$ cat config.mk
export PLATFORM = asap7
export DESIGN_NAME = uart_tx_serializer
export DESIGN_NICKNAME = d
export VERILOG_FILES = /design/src/rtl/uart_tx_serializer.sv
export SDC_FILE = /design/constraint.sdc
export NUM_CORES = 1
export LEC_CHECK = 0
export ABC_AREA = 1
export BUFFER_PORTS_ARGS = -buffer_cell BUFx2_ASAP7_75t_R
export CAP_MARGIN = 40
export CORE_MARGIN = 1
export CORE_UTILIZATION = 53
export CORNER = WC
export CTS_BUF_LIST = BUFx16f_ASAP7_75t_R
export DETAILED_ROUTE_END_ITERATION = 16
export HOLD_SLACK_MARGIN = 6.0
export PLACE_DENSITY = 0.74
export RECOVER_POWER = 100
export SYNTH_ARGS = -nofsm -noshare
export SYNTH_HDL_FRONTEND = slang
export SYNTH_SLANG_ARGS = --single-unit
$ cat constraint.sdc
# times in ps, capacitances in fF
create_clock -name CLK -period 1120 [get_ports CLK]
set_input_delay 168 -clock CLK [delete_from_list [all_inputs] [get_ports CLK]]
set_output_delay 168 -clock CLK [all_outputs]
set_load 1 [all_outputs]
$ cat src/rtl/uart_tx_serializer.sv
// UART transmit serializer: start bit, LSB-first data, optional parity, one stop bit.
// Each bit is held for Prescale clock cycles, captured when the word is accepted.
module uart_tx_serializer #(
  parameter int width = 8
) (
  input  logic             CLK,
  input  logic             Reset,
  input  logic [width-1:0] P_DATA,
  input  logic             Data_Valid,
  input  logic             PAR_EN,
  input  logic             PAR_TYP,
  input  logic [4:0]       Prescale,
  output logic             TX_OUT,
  output logic             busy
);

  localparam int IDX_W = (width > 1) ? $clog2(width) : 1;
  localparam logic [IDX_W-1:0] LAST_IDX = IDX_W'(width - 1);

  typedef enum logic [2:0] {IDLE, START, DATA, PARITY, STOP} state_t;

  state_t           state;
  logic [4:0]       edge_cnt;
  logic [4:0]       prescale_r;
  logic [IDX_W-1:0] bit_idx;
  logic [width-1:0] shift_reg;
  logic [width-1:0] shift_nxt;
  logic             par_en_r;
  logic             par_bit;
  logic             bit_done;

  assign bit_done  = (edge_cnt == prescale_r);
  assign shift_nxt = shift_reg >> 1;

  // The line level for the next bit is loaded on the edge that ends the current one.
  always_ff @(posedge CLK or negedge Reset) begin
    if (!Reset) begin
      state      <= IDLE;
      TX_OUT     <= 1'b1;
      busy       <= 1'b0;
      edge_cnt   <= 5'd0;
      prescale_r <= 5'd0;
      bit_idx    <= '0;
      shift_reg  <= '0;
      par_en_r   <= 1'b0;
      par_bit    <= 1'b0;
    end else begin
      case (state)
        IDLE: begin
          if (Data_Valid) begin
            shift_reg  <= P_DATA;
            par_en_r   <= PAR_EN;
            par_bit    <= (^P_DATA) ^ PAR_TYP;
            prescale_r <= (Prescale == 5'd0) ? 5'd1 : Prescale;
            edge_cnt   <= 5'd1;
            bit_idx    <= '0;
            state      <= START;
            TX_OUT     <= 1'b0;
            busy       <= 1'b1;
          end
        end
        START: begin
          if (bit_done) begin
            state    <= DATA;
            TX_OUT   <= shift_reg[0];
            edge_cnt <= 5'd1;
            bit_idx  <= '0;
          end else begin
            edge_cnt <= edge_cnt + 5'd1;
          end
        end
        DATA: begin
          if (bit_done) begin
            edge_cnt <= 5'd1;
            if (bit_idx == LAST_IDX) begin
              if (par_en_r) begin
                state  <= PARITY;
                TX_OUT <= par_bit;
              end else begin
                state  <= STOP;
                TX_OUT <= 1'b1;
              end
            end else begin
              bit_idx   <= bit_idx + IDX_W'(1);
              shift_reg <= shift_nxt;
              TX_OUT    <= shift_nxt[0];
            end
          end else begin
            edge_cnt <= edge_cnt + 5'd1;
          end
        end
        PARITY: begin
          if (bit_done) begin
            state    <= STOP;
            TX_OUT   <= 1'b1;
            edge_cnt <= 5'd1;
          end else begin
            edge_cnt <= edge_cnt + 5'd1;
          end
        end
        STOP: begin
          if (bit_done) begin
            state    <= IDLE;
            TX_OUT   <= 1'b1;
            busy     <= 1'b0;
            edge_cnt <= 5'd0;
            bit_idx  <= '0;
          end else begin
            edge_cnt <= edge_cnt + 5'd1;
          end
        end
        default: begin
          state    <= IDLE;
          TX_OUT   <= 1'b1;
          busy     <= 1'b0;
          edge_cnt <= 5'd0;
          bit_idx  <= '0;
        end
      endcase
    end
  end

endmodule

==> impl_metrics.json, run 1 <==
{
  "num_antenna_cells": 0,
  "yosysSeqAreaShare": 0.393,
  "gp_congestion": 0.549,
  "start_util": 0.544,
  "p_int_mw": 0.0917,
  "wl_m2_um": 175,
  "rows": 26,
  "synth_comb_area_leader": "simple AND/OR/NAND/NOR gates",
  "cts_tree": "done",
  "yosysUniqueCellTypes": 27,
  "cap_violations": 0,
  "worst_slew_pin_slew_ps": 220,
  "grt_pass1_vias": 1657,
  "dp_hpwl_um": 337,
  "final_nets": 258,
  "critPathMaxFanout": 12,
  "rsz0062_at_grt": "false",
  "power_frac_comb": 0.562,
  "fp.dieW_um": 9.14,
  "clock_path_buffers": 2,
  "path_class": "reg -> reg",
  "cts_setup_buffers": 0,
  "fin_skew_ps": 3.07,
  "cts_buffers": 3,
  "max-vdd-ir-drop_mv": 1.29,
  "p_seq_frac": 0.296,
  "cellPowerDensity_nw_per_um2": 5200,
  "seq_area_um2": 10.6,
  "r2r_end": "state[1]",
  "clock_latency_ps": 53,
  "cts_max_level": 1,
  "syn_inst": 193,
  "path_clk_slew_ps": 18,
  "finalMaxSlewViolations": 0,
  "max_freq_mhz": 1510,
  "cts_root_buf": "BUFx16f",
  "drc_errors": 0,
  "period_minus_slack_ps": 662,
  "grt_pass1_wl_um": 748,
  "min_to": "prescale_r[0]",
  "synth_xor_area_frac": 0.101,
  "pre_cts_slack_ps": 589,
  "syn2layout_area_growth_pct": 16.2,
  "p_sw_frac": 0.437,
  "setup_viol": 0,
  "required_ps": 1142,
  "routed_wl_um": 429,
  "min-delay-start": "prescale_r[0]",
  "cp-start-kind": "flip-flop",
  "portBuffers": 19,
  "cp_common_cell": "NAND2x1",
  "p_sw_mw": 0.0715,
  "vias": 1758,
  "n_fill_cell": 285,
  "io_pins": 20,
  "largest_register_ffs": 8,
  "crit_path_end_kind": "flip-flop",
  "drt_iter0_markers": 21,
  "cts-resized-gates": 0,
  "ant_nets": 0,
  "fp.coreArea_um2": 49.7,
  "wl_m4_um": 28,
  "cts_hold_buffers": 0,
  "ys_seq_elements": 28,
  "synthAdderAreaFrac": 0,
  "rr_startpoint": "state[2]",
  "dieArea_um2": 83.5,
  "layout_setup_ws_ps": 458,
  "r2r_slack_ps": 458,
  "synth_simple_gate_area_frac": 0.223,
  "relSlewSlack": 0.313,
  "dieHeight_um": 9.14,
  "route.m3.wl_um": 210,
  "multi_input_area_um2": 14.4,
  "rr_worst_depth": 8,
  "leakage_nw": 268,
  "whs_path_depth": 1,
  "grt_util_all_layers": 0.0688,
  "clockPowerShare": 0.142,
  "max_stage_delay_ps": 129,
  "crit_chain": "NAND2x1, NOR2x1, NAND2x1, INVx1, AOI21x1, INVx1, NAND2x1, OA21x2",
  "drive_gt1_frac": 0.213,
  "synth.cell_area_um2": 27.0,
  "drtPass1Iterations": 2,
  "grt_overflow": 0,
  "cp_slowest_cell": "NAND2x1",
  "hold_violations": 0,
  "synth_warnings": 1,
  "outcome": "finished clean",
  "wl_per_cell_um": 1.47,
  "setup_tns_ps": 0,
  "syn_area_per_cell_um2": 0.140,
  "cts.sinks": 28,
  "period_share": 0.591,
  "routed_via_density": 6.04,
  "hp-class": "reg -> reg",
  "grt_start_max_net_pins": 29,
  "arrival_ps": 684,
  "synth_compound_area_frac": 0.220
}
-- metrics by stage --
step                      total power [mW]  area, µm²  std cells  hold WS (ps)   util
after floorplan                      0.134       28.2        220          82.0      -
after global placement               0.142       30.7        287          86.1  0.619
after detailed placement             0.143       30.7        287          86.0  0.619
after CTS                            0.166       31.8        291          86.0  0.639
after global routing                 0.171       31.4        291          89.0  0.632
final                                0.163       31.4        291          85.2  0.632
-- critical path: cells and delay by family (launching register included) --
family | cells | cell delay (ps)
flops | 1 | 126
compound gates | 2 | 101
simple gates | 4 | 300
buf+inv | 2 | 101
-- final cells by class --
| cell class | instances | share of cell area |
|---|---|---|
| Multi-Input combinational cell | 132 | 0.458 |
| Clock buffer | 3 | 0.0306 |
| Tap cell | 52 | 0.0483 |
| Sequential cell | 28 | 0.338 |
| Tie cell | 28 | 0.0390 |
| Inverter | 28 | 0.0395 |
| Clock inverter | 1 | 0.00232 |
| Timing Repair Buffer | 19 | 0.0441 |
-- worst max-delay path by stage --
stage / start / to / slack (ps) / cells past startpoint
after CTS: state[2] / bit_idx[2] / 588 / 6
final: state[2] / state[1] / 458 / 8
after floorplan: state[1] / state[1] / 687 / 8
after global placement: state[2] / state[2] / 598 / 7
after global routing: state[2] / state[1] / 425 / 8
after detailed placement: state[2] / shift_reg[5] / 589 / 6
-- cells by family after synthesis --
logic type / Yosys count
other: 1
DFF: 28
buffers and inverters: 32
and+or+nand+nor: 59
AOI/OAI and AO/OA: 56
xor gates and xnor gates: 17
-- cells in the final DEF (no fill, tap or decap), drive strengths merged --
| master | Yosys | final |
|---|---|---|
| AND2 | 4 | 4 |
| AND3 | 7 | 7 |
| AO21 | 20 | 20 |
| AOI21 | 4 | 4 |
| BUF | 4 | 22 |
| DFFASRHQN | 28 | 28 |
| INV | 28 | 29 |
| NAND2 | 17 | 17 |
| NAND3 | 5 | 5 |
| NOR2 | 22 | 22 |
| OA21 | 3 | 3 |
| OAI21 | 28 | 28 |
| OAI22 | 1 | 1 |
| OR2 | 1 | 1 |
| OR3 | 2 | 2 |
| OR4 | 1 | 1 |
| TIEHI | 1 | 28 |
| XNOR2 | 4 | 4 |
| XOR2 | 13 | 13 |
-- cell usage after synthesis (all sizes together) --
cell,instances,area (µm²)
OR2,1,0.0875
AND3,7,0.612
NOR2,22,2.04
OA21,3,0.306
INV,28,1.28
AOI21,4,0.467
DFFASRHQN,28,10.6
XOR2,13,2.10
AND2,4,0.350
XNOR2,4,0.642
BUF,4,0.379
AO21,20,1.75
NAND3,5,0.933
OR3,2,0.175
OAI22,1,0.146
NAND2,17,1.72
OAI21,28,3.27
OR4,1,0.102
TIEHI,1,0.0437
-- routing by layer --
| metal | up-vias | share of wire | track usage |
|---|---|---|---|
| M1 | 680 | - | - |
| M7 | - | 0 | 0 |
| M5 | 2 | 0.035 | 0.0260 |
| M6 | 0 | 0 | 0 |
| M2 | 972 | 0.41 | 0.162 |
| M3 | 87 | 0.49 | 0.129 |
| M4 | 17 | 0.065 | 0.0201 |
-- power groups by stage --
stage / clock network [mW] / registers, mW / logic (mW)
floorplan: 0 / 0.0468 / 0.0868
global placement: 0 / 0.0487 / 0.0931
detailed placement: 0 / 0.0488 / 0.0943
CTS: 0.0234 / 0.0485 / 0.0944
global route: 0.0240 / 0.0492 / 0.0974
finish: 0.0232 / 0.0483 / 0.0919
Note: power is estimated with default switching activity, not from simulation.
==> run 2: changes to the inputs <==
Clock period 1120 ps to 690 ps, I/O delays scaled along.
==> impl_metrics.json, run 2 (same netlist as run 1, synthesis figures left out) <==
{
  "final_cell_mix": "DFFASRHQNx1 (28), TIEHIx1 (28), OAI21x1 (28)",
  "drc_errors": 0,
  "drtPass1Iterations": 2,
  "setup_viol": 0,
  "cap_violations": 0,
  "cts-resized-gates": 0,
  "cts_root_buf": "BUFx16f",
  "grt_util_all_layers": 0.0658,
  "cp-start-kind": "flip-flop",
  "path_class": "reg -> reg",
  "outcome": "finished clean",
  "ant_nets": 0,
  "rows": 26,
  "hold_violations": 0,
  "rsz0062_at_grt": "false",
  "relSlewSlack": 0.182,
  "required_ps": 711,
  "final_nets": 258,
  "clock_latency_ps": 52,
  "setup_tns_ps": 0,
  "grt_overflow": 0,
  "finalMaxSlewViolations": 0,
  "fp.dieW_um": 9.14,
  "clock_path_buffers": 2,
  "routed_via_density": 5.94,
  "cts_tree": "done",
  "grt_pass1_vias": 1639,
  "fp.coreArea_um2": 49.7,
  "io_pins": 20,
  "dieArea_um2": 83.5,
  "cts_max_level": 1,
  "layout_setup_ws_ps": 97.4,
  "vias": 1729,
  "drt_iter0_markers": 9,
  "grt_start_max_net_pins": 29,
  "period_share": 0.859,
  "cts_hold_buffers": 0,
  "start_util": 0.544,
  "crit_path_end_kind": "flip-flop",
  "leakage_nw": 269,
  "cellPowerDensity_nw_per_um2": 8420,
  "rr_worst_depth": 7,
  "arrival_ps": 614,
  "fin_skew_ps": 2.36,
  "dp_hpwl_um": 334,
  "max_freq_mhz": 1690,
  "syn2layout_area_growth_pct": 16.1,
  "drive_gt1_frac": 0.213,
  "dieHeight_um": 9.14,
  "max-vdd-ir-drop_mv": 2.42,
  "whs_path_depth": 2,
  "num_antenna_cells": 0,
  "largest_register_ffs": 8,
  "path_clk_slew_ps": 18,
  "hp-class": "in -> reg",
  "cts.sinks": 28,
  "worst_slew_pin_slew_ps": 262,
  "wl_per_cell_um": 1.43,
  "pre_cts_slack_ps": 160,
  "grt_pass1_wl_um": 730,
  "routed_wl_um": 416,
  "period_minus_slack_ps": 593,
  "gp_congestion": 0.548,
  "portBuffers": 19,
  "critPathMaxFanout": 18,
  "cts_setup_buffers": 0,
  "cts_buffers": 3,
  "power.total_mw": 0.264
}
## run 2: through the flow
stage               std cells  utilization  hold slack [ps]  area [µm²]
floorplan                 220            -             60.7        28.2
global placement          287        0.619             86.2        30.7
detailed placement        287        0.619             86.5        30.7
CTS                       291        0.639             83.9        31.8
global route              291        0.632             84.1        31.4
finish                    291        0.632             84.6        31.4
## run 2: layer usage
layer,GRT usage,wire length [µm],up-vias,share of wire
M6,0,0,0,0
M5,0.0225,13,0,0.031
M3,0.125,200,81,0.48
M7,0,0,-,0
M4,0.0168,31,16,0.075
M1,-,-,681,-
M2,0.157,171,951,0.41
## run 2: critical path: stages (launching register included)
cell and delay [ps]:
DFFASRHQNx1 130, NAND2x2 61, NOR2x1 140, INVx2 67, NOR2x1 48, INVx1 24, NAND2x1 43, OA21x2 46
## run 2: final timing paths
check,slack (ps),to,startpoint
worst max register to register,97,state[1],state[2]
max in group asynchronous,518,TX_OUT,Reset
worst min-delay path,85,prescale_r[3],Prescale[3]
min in group asynchronous,87,edge_cnt[2],Reset
worst min register to register,85,prescale_r[0],prescale_r[0]
worst max-delay path,97,state[1],state[2]
## run 2: cell type report
| class | count | area, µm² |
|---|---|---|
| clock inverter | 1 | 0.0729 |
| multi-input combinational | 132 | 14.3 |
| clock buffer | 3 | 0.962 |
| tie | 28 | 1.22 |
| tap | 52 | 1.52 |
| inverter | 28 | 1.27 |
| fill | 286 | 18.3 |
| timing repair buffer | 19 | 1.39 |
| sequential | 28 | 10.6 |
## run 2: where the power goes
group          switching, mW  internal, mW
clock                 0.0136        0.0241
combinational         0.0849        0.0628
sequential            0.0165        0.0620
==> run 3: changes to the inputs <==
Settings changed: CORE_ASPECT_RATIO from default to 1.2, GPL_ROUTABILITY_DRIVEN from default to 0.
==> impl_metrics.json, run 3 (same netlist as run 1, synthesis figures left out) <==
{
  "outcome": "finished clean",
  "max_stage_delay_ps": 140,
  "cts_buffers": 3,
  "cellPowerDensity_nw_per_um2": 8380,
  "path_class": "reg -> reg",
  "setup_viol": 0,
  "finalMaxSlewViolations": 0,
  "cp-start-kind": "flip-flop",
  "fin_skew_ps": 2.44,
  "cts.sinks": 28,
  "cap_violations": 0,
  "cts_max_level": 1,
  "rsz0062_at_grt": "false",
  "wl_m2_um": 157,
  "num_antenna_cells": 0,
  "cp_common_cell": "NOR2x1",
  "relSlewSlack": 0.186,
  "arrival_ps": 608,
  "cts_tree": "done",
  "drive_gt1_frac": 0.210,
  "crit_path_end_kind": "flip-flop",
  "hp-class": "in -> reg",
  "period_minus_slack_ps": 586,
  "worst_slew_pin_slew_ps": 260,
  "largest_register_ffs": 8,
  "clock_latency_ps": 51,
  "path_clk_slew_ps": 17,
  "dieHeight_um": 9.82,
  "grt_pass1_vias": 1664,
  "critical_path.top_delay_family": "simple AND/OR/NAND/NOR gates",
  "fp.dieW_um": 8.52,
  "hold_violations": 0,
  "drt_iter0_markers": 13,
  "max_freq_mhz": 1710,
  "wl_m4_um": 30,
  "syn2layout_area_growth_pct": 16.3,
  "max-vdd-ir-drop_mv": 2.36,
  "period_share": 0.849,
  "dp_hpwl_um": 348,
  "drc_errors": 0,
  "crit_buf_inv": 2,
  "routed_via_density": 5.87,
  "crit_chain": "NAND2x2, NOR2x1, INVx2, NOR2x1, INVx1, NAND2x1, OA21x2",
  "wl_per_cell_um": 1.48,
  "portBuffers": 19,
  "cts-resized-gates": 0,
  "final_cell_mix": "DFFASRHQNx1 (28), TIEHIx1 (28), OAI21x1 (28)",
  "layout_setup_ws_ps": 104,
  "cp_slowest_cell": "NOR2x1",
  "grt_overflow": 0,
  "leakage_nw": 268,
  "io_pins": 20,
  "pre_cts_slack_ps": 164,
  "start_util": 0.551,
  "grt_pass1_wl_um": 739,
  "vias": 1727,
  "dieArea_um2": 83.6,
  "r2r_slack_ps": 104,
  "clock_path_buffers": 2,
  "grt_start_max_net_pins": 29,
  "required_ps": 712,
  "cts_root_buf": "BUFx16f",
  "drtPass1Iterations": 3,
  "setup_tns_ps": 0,
  "cts_setup_buffers": 0,
  "fp.coreArea_um2": 49.0,
  "cts_hold_buffers": 0,
  "critPathMaxFanout": 18,
  "grt_util_all_layers": 0.0693,
  "route.m3.wl_um": 229,
  "rows": 28,
  "ant_nets": 0,
  "routed_wl_um": 434,
  "n_fill_cell": 271,
  "final_nets": 258
}
run 3: cell count changes in the layout (fill, tap and decap cells not counted), sizes merged:
| cell | before | now |
|---|---|---|
| INV | 29 | 28 |
run 3: power breakdown:
group          leakage, nW  internal [mW]  switching (mW)  total [mW]
registers             63.6         0.0620          0.0161      0.0782
logic                  183         0.0628          0.0859       0.149
clock network         21.2         0.0236          0.0126      0.0362
total                  268          0.148           0.115       0.263
run 3: per-stage QoR:
step / cell area, µm² / hold WS, ps / cells / total power [mW] / utilization
after detailed placement: 30.8 / 86.8 / 291 / 0.232 / 0.629
after CTS: 31.8 / 85.2 / 294 / 0.268 / 0.649
final: 31.4 / 85.0 / 294 / 0.263 / 0.641
after global routing: 31.4 / 86.6 / 294 / 0.274 / 0.641
after global placement: 30.8 / 87.1 / 291 / 0.231 / 0.629
after floorplan: 28.2 / 60.7 / 220 / 0.217 / -
run 3: cell type report:
type	instances	area [µm²]	area share
multi-input cells	132	14.3	0.456
flip-flops and latches	28	10.6	0.338
well taps	56	1.63	0.0520
repair buffers	19	1.39	0.0441
inverters	28	1.27	0.0404
tie cells	28	1.22	0.0390
clock buffers	3	0.962	0.0306
run 3: layer usage:
metal,up-vias,GRT usage,part of all wire
M1,680,-,-
M2,950,0.150,0.36
M3,80,0.147,0.53
M4,17,0.0159,0.069
M5,0,0.0228,0.039
M6,0,0,0
M7,-,0,0
run 3: path summary, 6_finish.rpt:
| check | start | end | cells after the start |
|---|---|---|---|
| min in group asynchronous | Reset | bit_idx[1] | 1 |
| max reg2reg | state[2] | state[1] | 7 |
| min | Prescale[2] | prescale_r[2] | 2 |
| max in group asynchronous | Reset | TX_OUT | 1 |
| max | state[2] | state[1] | 7 |
| min reg2reg | prescale_r[0] | prescale_r[0] | 1 |
run 3: worst register-to-register path: stages, from the launching register on:
cell and delay [ps]:
DFFASRHQNx1 128, NAND2x2 61, NOR2x1 141, INVx2 69, NOR2x1 48, INVx1 24, NAND2x1 41, OA21x2 46
